$ cat config.mk
export PLATFORM = asap7
export DESIGN_NAME = ascii_scroll_mux_flat
export DESIGN_NICKNAME = d
export VERILOG_FILES = /design/src/rtl/ascii_scroll_mux_pkg.sv /design/src/rtl/ascii_scroll_mux_if.sv /design/src/rtl/ascii_scroll_mux_tick_gen.sv /design/src/rtl/ascii_scroll_mux.sv /design/src/flat_wrapper.sv
export SDC_FILE = /design/constraint.sdc
export NUM_CORES = 1
export LEC_CHECK = 0
export ABC_AREA = 1
export BUFFER_PORTS_ARGS = -buffer_cell BUFx4_ASAP7_75t_R
export CORE_MARGIN = 2
export CORE_UTILIZATION = 58
export CORNER = BC
export DETAILED_ROUTE_END_ITERATION = 8
export MAX_ROUTING_LAYER = M5
export PLACE_DENSITY_LB_ADDON = 0.3
export SYNTH_ARGS = -nofsm -noshare
export SYNTH_HDL_FRONTEND = slang
export SYNTH_SLANG_ARGS = --single-unit
$ cat constraint.sdc
# times in ps, capacitances in fF
create_clock -name clk -period 930 [get_ports clk]
set_clock_uncertainty 10 [all_clocks]
set_input_delay 93 -clock clk [delete_from_list [all_inputs] [get_ports clk]]
set_output_delay 93 -clock clk [all_outputs]
set_load 0.5 [all_outputs]
$ cat src/rtl/ascii_scroll_mux_pkg.sv
// ascii_scroll_mux_pkg -- shared constants and helpers for the scrolling ASCII display mux.
// Rev 1.0
`default_nettype none

package ascii_scroll_mux_pkg;

  localparam int DIGITS           = 4;
  localparam logic [7:0] ASCII_BLANK = 8'h00;
  localparam int MAX_LEN          = 16;
  localparam int DEF_REFRESH_DIV  = 100000;
  localparam int DEF_SCROLL_DIV   = 25000000;

  localparam int ADDR_W  = 4;
  localparam int LEN_W   = 5;
  localparam int DIGIT_W = 2;

  function automatic logic [LEN_W-1:0] clamp_len(input logic [LEN_W-1:0] l);
    return (l > LEN_W'(MAX_LEN)) ? LEN_W'(MAX_LEN) : l;
  endfunction

  // pos+slot never reaches 2*len while pos < len and slot < DIGITS <= len, so one subtract suffices
  function automatic logic [ADDR_W-1:0] wrap_index(input logic [LEN_W-1:0] s,
                                                   input logic [LEN_W-1:0] l);
    logic [LEN_W-1:0] r;
    r = (s >= l) ? (s - l) : s;
    return ADDR_W'(r);
  endfunction

endpackage

`default_nettype wire

$ cat src/rtl/ascii_scroll_mux_if.sv
// ascii_scroll_mux_if -- message write port, control and display outputs of the scroll mux.
// Rev 1.0
`default_nettype none

interface ascii_scroll_mux_if;
  import ascii_scroll_mux_pkg::*;

  logic                 wr_en;
  logic [ADDR_W-1:0]    wr_addr;
  logic [7:0]           wr_data;
  logic                 len_wr;
  logic [LEN_W-1:0]     len;
  logic                 scroll_en;
  logic [7:0]           ascii_char;
  logic [DIGITS-1:0]    an;

  modport master (
    output wr_en, wr_addr, wr_data, len_wr, len, scroll_en,
    input  ascii_char, an
  );

  modport slave (
    input  wr_en, wr_addr, wr_data, len_wr, len, scroll_en,
    output ascii_char, an
  );

endinterface

`default_nettype wire

$ cat src/rtl/ascii_scroll_mux_tick_gen.sv
// tick_gen -- divide-by-N counter producing a one-cycle tick on its terminal count.
// Rev 1.0
`default_nettype none

module tick_gen #(
  parameter int N = 4
) (
  input  wire logic clk,
  input  wire logic rst_n,
  input  wire logic en,
  input  wire logic clr,
  output logic      tick
);

  localparam int W = (N > 1) ? $clog2(N) : 1;

  logic [W-1:0] cnt;

  assign tick = en && !clr && (cnt == W'(N - 1));

  always_ff @(posedge clk or negedge rst_n) begin
    if (!rst_n) begin
      cnt <= '0;
    end else if (clr) begin
      cnt <= '0;
    end else if (en) begin
      cnt <= tick ? '0 : cnt + W'(1);
    end
  end

endmodule

`default_nettype wire

$ cat src/rtl/ascii_scroll_mux.sv
// ascii_scroll_mux -- drives a 4-digit display from a scrollable ASCII message buffer.
// Rev 1.0
`default_nettype none

module ascii_scroll_mux
  import ascii_scroll_mux_pkg::*;
#(
  parameter int REFRESH_DIV = DEF_REFRESH_DIV,
  parameter int SCROLL_DIV  = DEF_SCROLL_DIV,
  parameter int MSG_DEPTH   = MAX_LEN
) (
  input  wire logic          clk,
  input  wire logic          rst_n,
  ascii_scroll_mux_if.slave  bus
);

  logic [7:0]         msg [MSG_DEPTH];
  logic [LEN_W-1:0]   msg_len;
  logic [ADDR_W-1:0]  pos;
  logic [DIGIT_W-1:0] digit;

  logic refresh_tick;
  logic scroll_tick;
  logic scroll_run;

  logic [DIGIT_W-1:0] slot;
  logic [LEN_W-1:0]   slot_sum;
  logic [ADDR_W-1:0]  rd_idx;
  logic               blank;
  logic [7:0]         next_char;
  logic [DIGITS-1:0]  next_an;

  assign scroll_run = bus.scroll_en && (msg_len > LEN_W'(DIGITS));

  tick_gen #(.N(REFRESH_DIV)) u_refresh (
    .clk   (clk),
    .rst_n (rst_n),
    .en    (1'b1),
    .clr   (1'b0),
    .tick  (refresh_tick)
  );

  tick_gen #(.N(SCROLL_DIV)) u_scroll (
    .clk   (clk),
    .rst_n (rst_n),
    .en    (scroll_run),
    .clr   (bus.len_wr),
    .tick  (scroll_tick)
  );

  always_ff @(posedge clk or negedge rst_n) begin
    if (!rst_n) begin
      for (int i = 0; i < MSG_DEPTH; i++) begin
        msg[i] <= ASCII_BLANK;
      end
    end else if (bus.wr_en) begin
      msg[bus.wr_addr] <= bus.wr_data;
    end
  end

  // A length load restarts the window; it wins over a coincident scroll tick
  always_ff @(posedge clk or negedge rst_n) begin
    if (!rst_n) begin
      msg_len <= '0;
      pos     <= '0;
    end else if (bus.len_wr) begin
      msg_len <= clamp_len(bus.len);
      pos     <= '0;
    end else if (scroll_tick) begin
      if (LEN_W'(pos) == msg_len - LEN_W'(1)) begin
        pos <= '0;
      end else begin
        pos <= pos + ADDR_W'(1);
      end
    end
  end

  always_ff @(posedge clk or negedge rst_n) begin
    if (!rst_n) begin
      digit <= '0;
    end else if (refresh_tick) begin
      digit <= digit + DIGIT_W'(1);
    end
  end

  always_comb begin
    slot      = DIGIT_W'(DIGITS - 1) - digit;
    slot_sum  = LEN_W'(pos) + LEN_W'(slot);
    rd_idx    = wrap_index(slot_sum, msg_len);
    blank     = (msg_len == '0) || (!scroll_run && (LEN_W'(slot) >= msg_len));
    next_char = blank ? ASCII_BLANK : msg[rd_idx];
    next_an   = ~(DIGITS'(1) << digit);
  end

  // Anode and character share one register stage so they always switch together
  always_ff @(posedge clk or negedge rst_n) begin
    if (!rst_n) begin
      bus.an         <= '1;
      bus.ascii_char <= ASCII_BLANK;
    end else begin
      bus.an         <= next_an;
      bus.ascii_char <= next_char;
    end
  end

endmodule

`default_nettype wire

$ cat src/flat_wrapper.sv
// flat-port wrapper written by rule: the top's interface ports become plain ports
module ascii_scroll_mux_flat import ascii_scroll_mux_pkg::*;
#(
  parameter int REFRESH_DIV = DEF_REFRESH_DIV,
  parameter int SCROLL_DIV  = DEF_SCROLL_DIV,
  parameter int MSG_DEPTH   = MAX_LEN
)
  (clk, rst_n, bus_wr_en, bus_wr_addr, bus_wr_data, bus_len_wr, bus_len, bus_scroll_en, bus_ascii_char, bus_an);
  ascii_scroll_mux_if bus_i ();
  input  wire logic clk;
  input  wire logic rst_n;
  input wire logic [$bits(bus_i.wr_en)-1:0] bus_wr_en;
  input wire logic [$bits(bus_i.wr_addr)-1:0] bus_wr_addr;
  input wire logic [$bits(bus_i.wr_data)-1:0] bus_wr_data;
  input wire logic [$bits(bus_i.len_wr)-1:0] bus_len_wr;
  input wire logic [$bits(bus_i.len)-1:0] bus_len;
  input wire logic [$bits(bus_i.scroll_en)-1:0] bus_scroll_en;
  output wire logic [$bits(bus_i.ascii_char)-1:0] bus_ascii_char;
  output wire logic [$bits(bus_i.an)-1:0] bus_an;
  assign bus_i.wr_en = bus_wr_en;
  assign bus_i.wr_addr = bus_wr_addr;
  assign bus_i.wr_data = bus_wr_data;
  assign bus_i.len_wr = bus_len_wr;
  assign bus_i.len = bus_len;
  assign bus_i.scroll_en = bus_scroll_en;
  assign bus_ascii_char = bus_i.ascii_char;
  assign bus_an = bus_i.an;
  ascii_scroll_mux #(.REFRESH_DIV(REFRESH_DIV), .SCROLL_DIV(SCROLL_DIV), .MSG_DEPTH(MSG_DEPTH)) u_core (.clk(clk), .rst_n(rst_n), .bus(bus_i));
endmodule
==> impl_results.md, run 1 <==
- Status: finished clean
- Yosys reg bits: a little under 200
- GR Util All Layers: between 10% and 20%
- DRT antenna net count: 0
- Worst hold path endpoint: u_core.u_refresh.cnt[0]
- Share of cells above drive strength 1: between 20 and 25%
- Pin count of the biggest net entering global routing: 114
- Min Hold Slack: 27.09 ps
- DRT Pass-1 Iters: 3
- Hpwl dp: roughly 2.2 mm
- Final Cycle Share: 64.54%
- Fill cells: about 1,400
- Ranking of synthesized cells by area: DFFASRHQNx1 45%, AOI21x1 13%, NAND2x1 9.3%, OA21x2 9.0%, OAI21x1 6.5%
- First-pass GRT wire length: ~5 mm
- # Max-Cap Violations: 0
- Core Area: 273.9 sq um
- Count of final max-slew check failures: 0
- Post-Synthesis Cells: roughly 1,100
- Final setup fails: 0
- Slew @ Worst Pin: between 200 and 300 ps
- Sequential share of the synthesized area: 45.10%
- Sum Neg Setup Slack: 0 ps
- RSZ-0062 raised after global routing: false
- FF-to-FF Start: u_core.pos[0]
- Max Root-Sink Buffers: 2
- Pwr/cell area: around 4700 nW/um^2
- Peak supply drop: ~3.9 mV
- Critical path class: reg2reg
- CP arrival: 648 ps
- R2r setup slk: approximately 330 ps
- DR DRC count: 0
- # resized after CTS: 0
- Routed wire length per instance: around 2.2 um
- LEAKAGE: between 80 and 90 nW
- FF-to-FF End: u_core.bus.ascii_char[5]
- # rows: between 60 and 70
- Clk Latency, worst-skew pair: around 67 ps
- Gp weighted congestion: between 0.6 and 0.7
- Post-layout util: between 60% and 70%
- Pre-CTS WS: between 300 and 400 ps
- CTS Hold Bufs: 0
- Critical path launch point type: flop
- Initial core utilization: between 50% and 60%
- CP max FO: 25
- Fin crit period: 600.2 ps
- Synth area leader: DFFASRHQNx1
- CP Capture Type: flop
- Synth unique cells: 34
- Avg Synthesized Cell Area: 0.1468 sq um
- Die X-Extent: approximately 21 um
- Number of global-route vias before repair: between 9,000 and 10,000
- Vias: around 11,000
- Syn. warnings: 1
- Clock Tree Root: BUFx4
- Area Growth Syn to Fin: 9.959%
- IO Pins: 34
- Highest clock rate: around 1700 MHz
- Crit. Startpoint: u_core.pos[0]
- Hold depth: 0
- Clock sinks: ~190
- Antenna fix cells: 0
- Relative slew margins: 19.82%
- H-tree levels: 4
- Hold WC Path Type: reg2reg
- Final worst setup slack: about 330 ps
- Clk slew on worst S/H paths: ~17 ps
- Total power: ~0.00084 W
- Drt total wl: between 3 and 4 mm
- Setup bufs post-CTS: 0
- Main flop type after synthesis: DFFASRHQNx1
- CTS tree: done
- Final net count: 1,309
- Total congestion overflow: 0
- Commonest non-fill, non-tap cells in the layout: 193 x DFFASRHQNx1, 193 x TIEHIx1, 183 x AOI21x1
- Total CTS buffers: 17
- Die Area: between 400 and 500 sq um
- Yosys top cell area share: a little under half
- Post-Syn Area: between 150 and 200 sq um
- 1st-iter DRT viols: between 200 and 300
- Die height: between 20 and 25 um
- Via density: 7.410
- Required @ worst endpoint: ~980 ps
- Hold_sp: u_core.u_refresh.cnt[0]
- Final hold vios: 0
- R2R cell count: 16
- Number of port buffers: 33
- Asr flop ratio synth: 100.0%
-- power breakdown --
group	switching (W)	internal [W]	leakage (nW)
Combinational	0.000107	0.000105	58.0
Clock	0.000131	0.000121	4.58
Sequential	0.0000474	0.000326	22.9
Total	0.000286	0.000551	85.5
-- critical path, stage by stage (launching register included) --
cell and delay (ps):
DFFASRHQNx1 56, INVx1 20, NAND2x1 15, FAx1 66, INVx1 24, FAx1 23, INVx1 12, FAx1 31
OAI21x1 15, AOI21x1 37, NAND2x2 57, NAND2x2 77, INVx2 74, OAI21x1 17, AOI21x1 10, OAI21x1 16
AOI21x1 10
-- cells in the mapped netlist, types with 5 or more instances --
library cell	n
OA21x2	143
OAI21x1	91
AO21x1	22
NAND2x2	6
AND2x2	16
AND4x1	6
AOI21x1	183
INVx1	79
XOR2x2	18
AND3x1	39
AO22x1	5
NAND2x1	173
BUFx3	9
NOR2x1	27
DFFASRHQNx1	193
BUFx2	50
INVx2	9
-- worst max-delay path by stage --
stage | end | cells past startpoint
2_1_floorplan | u_core.bus.ascii_char[0] | 18
3_3_place_gp | u_core.bus.ascii_char[3] | 16
3_5_place_dp | u_core.bus.ascii_char[5] | 16
4_1_cts | u_core.bus.ascii_char[4] | 15
5_1_grt | u_core.bus.ascii_char[2] | 16
6_report | u_core.bus.ascii_char[5] | 16
-- registers in the layout (all words and copies together) (netlist names) --
register               count
u_core.digit               2
u_core.msg               128
u_core.bus.ascii_char      8
u_core.pos                 4
u_core.u_refresh.cnt      17
u_core.u_scroll.cnt       25
u_core.msg_len             5
u_core.bus.an              4
-- area by class of cell --
class / instances / area, sq um / area share [%]
clock buffers: 18 / 3.601 / 2.019
well taps: 122 / 3.558 / 1.994
inverters: 89 / 4.053 / 2.272
multi-input cells: 755 / 79.48 / 44.56
clock inverters: 14 / 2.479 / 1.390
tie cells: 193 / 8.442 / 4.733
flip-flops and latches: 193 / 73.16 / 41.02
repair buffers: 35 / 3.601 / 2.019
-- per-stage QoR --
| stage | std cells | area, sq um |
|---|---|---|
| 2_1_floorplan | 1297 | 170.6 |
| 6_report | 1419 | 178.4 |
| 4_1_cts | 1419 | 178.4 |
| 5_1_grt | 1419 | 178.4 |
| 3_5_place_dp | 1387 | 172.3 |
| 3_3_place_gp | 1387 | 172.3 |
-- layer usage --
metal | vias to the layer above | routed length, um | global-route usage, %
M3 | 546 | 1710 | 19.59
M1 | 3866 | - | -
M4 | 51 | 240 | 1.804
M5 | 0 | 70 | 1.963
M7 | - | 0 | -
M6 | 0 | 0 | -
M2 | 6052 | 1064 | 19.40
-- cell families after synthesis --
kind of cell	share of synthesized area (%)
xor gates and xnor gates	1.977
adders and majority gates	0.4584
AOI/OAI and AO/OA	30.60
other	0.02696
buffers and inverters	5.914
and+or+nand+nor	15.93
DFF	45.10
(Power assumes the default switching activity.)
==> run 2: changes to the inputs <==
--- a/config.mk
+++ b/config.mk
@@ -8,7 +8,7 @@
 export ABC_AREA = 1
 export BUFFER_PORTS_ARGS = -buffer_cell BUFx4_ASAP7_75t_R
 export CORE_MARGIN = 2
-export CORE_UTILIZATION = 58
+export CORE_UTILIZATION = 57
 export CORNER = BC
 export DETAILED_ROUTE_END_ITERATION = 8
 export MAX_ROUTING_LAYER = M5
==> constraint.sdc (replaced) <==
# times in ps, capacitances in fF
create_clock -name clk -period 545 [get_ports clk]
set_clock_uncertainty 10 [all_clocks]
set_input_delay 54.5 -clock clk [delete_from_list [all_inputs] [get_ports clk]]
set_output_delay 54.5 -clock clk [all_outputs]
set_load 0.5 [all_outputs]
==> run 2 against run 1 <==
Clock-buffer cell count rose by 2. Sequential cell count unchanged. Critical path depth is the same. Wire length is 2.2% higher. Fmax is 24% higher. Die area rose by 1.4%. Hold slack got worse by 24 ps. Sequential power grew 71%. Register-to-register slack got worse by 270 ps.
==> impl_results.md, run 2 (synthesis gave the netlist of run 1 again) <==
- Status: finished clean
- Relative slew margins: 23.33% (+3.5 points)
- IO Pins: 34 (unchanged)
- Drt total wl: 3.152 mm (+2.2%)
- Initial core utilization: 58.65% (-0.57 points)
- DRT antenna net count: 0 (unchanged)
- Clock sinks: 193 (unchanged)
- Top Registers: u_core.msg: 128 flops, u_core.u_scroll.cnt: 25 flops, u_core.u_refresh.cnt: 17 flops
- Hold WC Path Type: in2reg
- GR Util All Layers: 11.64% (+0.12 points)
- Pwr/cell area: 7983 nW/um^2 (+70%)
- Slew @ Worst Pin: 245.3 ps (-11.23 ps)
- Die X-Extent: 20.87 um (+0.70%)
- LEAKAGE: 87.11 nW (+1.9%)
- # Max-Cap Violations: 0 (unchanged)
- Commonest non-fill, non-tap cells in the layout: 193 x DFFASRHQNx1, 193 x TIEHIx1, 183 x AOI21x1
- Max Root-Sink Buffers: 2 (unchanged)
- CP arrival: 523 ps (-125 ps)
- DRT Pass-1 Iters: 3 (unchanged)
- Critical path class: reg2reg
- Pin count of the biggest net entering global routing: 81 (-29%)
- Peak supply drop: 2.916 mV (-25%)
- Largest register by flop count: u_core.msg
- Die height: 20.87 um (+0.70%)
- Max FFs per register: 128 (unchanged)
- Pre-CTS WS: 70.82 ps (-270.6 ps)
- Final Cycle Share: 88.80% (+24 points)
- DR DRC count: 0 (unchanged)
- Area Growth Syn to Fin: 11.02%
- Critical path launch point type: flop
- Antenna fix cells: 0 (unchanged)
- Sum Neg Setup Slack: 0 ps (unchanged)
- CTS Hold Bufs: 4 (+4)
- Share of cells above drive strength 1: 21.57% (+0.91 points)
- Clk Latency, worst-skew pair: 67 ps (about the same)
- 1st-iter DRT viols: 284 (+4.4%)
- Required @ worst endpoint: 584 ps (-394 ps)
- Final hold vios: 0 (unchanged)
- Hpwl dp: 2.171 mm (+0.29%)
- CP Capture Type: flop
- Count of final max-slew check failures: 0 (unchanged)
- # rows: 61 (unchanged)
- Setup bufs post-CTS: 0 (unchanged)
- Number of port buffers: 33 (unchanged)
- Total congestion overflow: 0 (unchanged)
- CP max FO: 40 (+60%)
- Final setup fails: 0 (unchanged)
- Clock Tree Root: BUFx4
- # resized after CTS: 0 (unchanged)
- Final net count: 1,324 (+1.1%)
- First-pass GRT wire length: 5.105 mm (+2.3%)
- Number of global-route vias before repair: 9,923 (+2.4%)
- RSZ-0062 raised after global routing: false
- Final worst setup slack: 61.06 ps (-268.8 ps)
- Total CTS buffers: 17 (unchanged)
- Die Area: 435.5 sq um (+1.4%)
- Via density: 7.439 (+0.38%)
- Clk slew on worst S/H paths: 14 ps (-3 ps)
- Highest clock rate: 2066 MHz (+24%)
- Gp weighted congestion: 0.6481 (+3.7%)
- CTS tree: done
- Routed wire length per instance: 2.198 um (+1.1%)
- Fin crit period: 483.9 ps (-116.2 ps)
- Vias: 10,667 (+1.4%)
- Core Area: 276.6 sq um (+0.97%)
- H-tree levels: 4 (unchanged)
[run 2: area by class of cell]
cell class                 instances  area, sq um
fill                            1448        96.51
tie                              193        8.442
inverter                          89        4.053
sequential                       193        73.16
clock buffer                      20        3.849
multi-input combinational        755        79.48
clock inverter                    12        2.595
tap                              122        3.558
timing repair buffer              50        4.957
[run 2: worst max-delay path, cell delays in order (launching register included)]
cell and delay [ps]:
DFFASRHQNx1 55, INVx1 19, NAND2x1 15, FAx1 67, INVx1 25, FAx1 23, INVx1 12, FAx1 31
OAI21x1 15, AOI21x1 37, NAND2x2 15, BUFx3 49, AOI21x1 23, OAI21x1 10, AOI21x1 15, OAI21x1 11
AOI21x1 11
[run 2: routing by layer]
metal	up-vias	routed length (um)	track usage [%]	share of wire, %
M2	6166	1110	19.76	35
M7	-	0	-	0
M4	50	237	1.677	7.5
M3	554	1742	19.88	55
M6	0	0	-	0
M5	0	62	1.836	2.0
M1	3897	-	-	-
[run 2: report_power, final]
group	internal [W]	switching, W	leakage, nW
sequential	0.000556	0.0000804	22.9
clock	0.000216	0.000225	4.72
combinational	0.000178	0.000183	59.5
total	0.000950	0.000488	87.1
[run 2: final timing paths]
kind | start | end | slack [ps] | cells after the start
min reg2reg | u_core.u_refresh.cnt[0] | u_core.u_refresh.cnt[0] | 27 | 0
max reg2reg | u_core.pos[0] | u_core.bus.ascii_char[4] | 61 | 16
min in group asynchronous | rst_n | u_core.msg[28] | 8 | 2
max in group asynchronous | rst_n | u_core.bus.an[3] | 396 | 2
min | bus_len[4] | u_core.msg_len[4] | 3 | 3
max | u_core.pos[0] | u_core.bus.ascii_char[4] | 61 | 16
[run 2: stage by stage]
step,cell area [sq um],utilization (%),hold slack (ps),std cells,total power (W)
6_report,180.1,65.11,3.497,1434,0.001438
5_1_grt,180.1,65.11,0.6097,1434,0.001477
4_1_cts,180.0,65.08,0.2152,1433,0.001440
3_5_place_dp,173.3,62.65,28.66,1397,0.001005
3_3_place_gp,173.3,62.65,26.72,1397,0.001001
2_1_floorplan,170.6,-,18.71,1297,0.0009458
==> run 3: changes to the inputs <==
--- a/config.mk
+++ b/config.mk
@@ -8,8 +8,9 @@
 export ABC_AREA = 1
 export BUFFER_PORTS_ARGS = -buffer_cell BUFx4_ASAP7_75t_R
 export CORE_MARGIN = 2
-export CORE_UTILIZATION = 57
+export CORE_UTILIZATION = 58
 export CORNER = BC
+export CTS_BUF_LIST = BUFx8_ASAP7_75t_R
 export DETAILED_ROUTE_END_ITERATION = 8
 export MAX_ROUTING_LAYER = M5
 export PLACE_DENSITY_LB_ADDON = 0.3
==> run 3 against run 2 <==
Via count down 0.75%. Register-to-register slack barely moved. First-iteration DRC count grew 2.5%. Cell count shrank 0.21%. Cell area is 0.35% lower. Worst setup slack better by 1.5 ps. Total power shrank 4.1%. Die area is 1.4% lower. Clock-buffer cell count fell by 3. Sequential share of layout area rose by 0.14 points. Largest power group unchanged.
==> impl_results.md, run 3 (synthesis gave the netlist of run 1 again) <==
- Status: finished clean
- FF-to-FF Start: u_core.pos[0]
- Routed wire length per instance: 2.184 um (-0.62%)
- Share of cells above drive strength 1: 21.31% (-0.26 points)
- Slew @ Worst Pin: 167.5 ps (-77.86 ps)
- Placed cells: 1,400 (+0.21%)
- Antenna fix cells: 0 (unchanged)
- Total CTS buffers: 17 (unchanged)
- DR DRC count: 0 (unchanged)
- R2R cell count: 17 (+1)
- # rows: 61 (unchanged)
- Pwr/cell area: 7683 nW/um^2 (-3.8%)
- Clock sinks: 193 (unchanged)
- Top Registers: u_core.msg: 128 flops, u_core.u_scroll.cnt: 25 flops, u_core.u_refresh.cnt: 17 flops
- Final setup fails: 0 (unchanged)
- Area Growth Syn to Fin: 10.63%
- Register Area: 73.16 sq um (unchanged)
- Crit. Startpoint: u_core.pos[0]
- Final net count: 1,322 (-0.15%)
- Count of final max-slew check failures: 0 (unchanged)
- Highest clock rate: 2073 MHz (+0.30%)
- Initial core utilization: 59.22% (+0.57 points)
- Die height: 20.72 um (-0.70%)
- Critical path launch point type: flop
- 1st-iter DRT viols: 291 (+2.5%)
- DRT Pass-1 Iters: 4 (+1)
- GR Util All Layers: 11.57% (-0.070 points)
- First-pass GRT wire length: 5.023 mm (-1.6%)
- Multi-input logic area: 79.48 sq um (unchanged)
- Number of port buffers: 33 (unchanged)
- IO Pins: 34 (unchanged)
- Critical path class: reg2reg
- CTS Hold Bufs: 0 (-4)
- FF-to-FF End: u_core.bus.ascii_char[4]
- CP Capture Type: flop
- Drt total wl: 3.126 mm (-0.82%)
- # Max-Cap Violations: 0 (unchanged)
- Core Area: 273.9 sq um (-0.96%)
- DRT antenna net count: 0 (unchanged)
- Design Area, Final: 179.5 sq um (-0.35%)
- Required @ worst endpoint: 569 ps (-15 ps)
- Total congestion overflow: 0 (unchanged)
- Sum Neg Setup Slack: 0 ps (unchanged)
- LEAKAGE: 86.43 nW (-0.78%)
- Hpwl dp: 2.190 mm (+0.89%)
- CP max FO: 31 (-23%)
- Commonest non-fill, non-tap cells in the layout: 193 x DFFASRHQNx1, 193 x TIEHIx1, 183 x AOI21x1
- Clock Tree Root: BUFx8
- Total power: 0.001379 W (-4.1%)
- Gp weighted congestion: 0.6389 (-1.4%)
- Max Root-Sink Buffers: 2 (unchanged)
- Vias: 10,587 (-0.75%)
- CTS tree: done
- Hold WC Path Type: in2async
- CP arrival: 506 ps (-16 ps)
- Fin crit period: 482.5 ps (-1.452 ps)
- Clk slew on worst S/H paths: 16 ps (+2 ps)
- Pin count of the biggest net entering global routing: 102 (+26%)
- # resized after CTS: 0 (unchanged)
- Placed Area: 173.6 sq um (+0.19%)
- Via density: 7.398 (-0.54%)
- RSZ-0062 raised after global routing: false
- Peak supply drop: 6.158 mV (+110%)
- Clk Latency, worst-skew pair: 53 ps (-14 ps)
- Max FFs per register: 128 (unchanged)
- Relative slew margins: 47.66% (+24 points)
- Die X-Extent: 20.72 um (-0.70%)
- R2r setup slk: 63 ps (about the same)
- Die Area: 429.4 sq um (-1.4%)
- Fill cells: 1,403 (-3.1%)
- Setup bufs post-CTS: 0 (unchanged)
- Largest register by flop count: u_core.msg
- Final Cycle Share: 88.53% (-0.27 points)
- Final Non-Filler Cells: 1,431 (-0.21%)
- Number of global-route vias before repair: 9,759 (-1.7%)
- Final hold vios: 0 (unchanged)
- H-tree levels: 4 (unchanged)
run 3: cell count changes in the layout (fill, tap and decap cells not counted), sizes merged:
cell / change
INV: +1
BUF: -5
CKINVDC: +1
run 3: final cells by class:
type | instances | share of cell area, %
Clock buffer | 17 | 1.657
Inverter | 89 | 2.259
Clock inverter | 14 | 1.609
Sequential cell | 193 | 40.77
Tie cell | 193 | 4.704
Multi-Input combinational cell | 755 | 44.28
Tap cell | 122 | 1.982
Timing Repair Buffer | 48 | 2.738
run 3: per-stage QoR:
stage	hold slack [ps]	setup WS, ps	utilization, %
global placement	26.82	81.66	63.38
detailed placement	27.54	73.78	63.38
floorplan	18.71	136.1	-
CTS	5.579	67.25	65.52
finish	6.675	62.51	65.52
global route	6.618	41.69	65.52
run 3: layer usage:
layer,routed length (um),vias to the layer above,GRT usage [%]
M7,0,-,-
M6,0,0,-
M5,60,0,1.731
M4,249,50,1.624
M3,1713,567,19.66
M2,1103,6079,19.89
M1,-,3891,-
run 3: worst max-delay path, cell delays in order, from the launching register on:
cell         delay (ps)
DFFASRHQNx1          56
INVx1                22
NAND2x1              12
FAx1                 70
INVx1                28
FAx1                 20
INVx1                13
FAx1                 26
INVx1                15
AOI21x1               9
OAI21x1              27
NAND2x1              42
BUFx6f               40
AOI21x1              16
OAI21x1              10
AOI21x1              13
OAI21x1              10
AOI21x1              10
run 3: worst max path at each step:
stage / endpoint / slack, ps / cells after the start
floorplan: u_core.bus.ascii_char[0] / 136 / 18
global placement: u_core.bus.ascii_char[5] / 82 / 17
detailed placement: u_core.bus.ascii_char[4] / 74 / 17
CTS: u_core.bus.ascii_char[2] / 67 / 17
global route: u_core.bus.ascii_char[5] / 42 / 17
finish: u_core.bus.ascii_char[4] / 63 / 17
run 3: where the power goes:
group | internal [W] | total (W) | switching [W]
Combinational | 0.000178 | 0.000361 | 0.000183
Clock | 0.000162 | 0.000383 | 0.000220
Sequential | 0.000554 | 0.000635 | 0.0000809
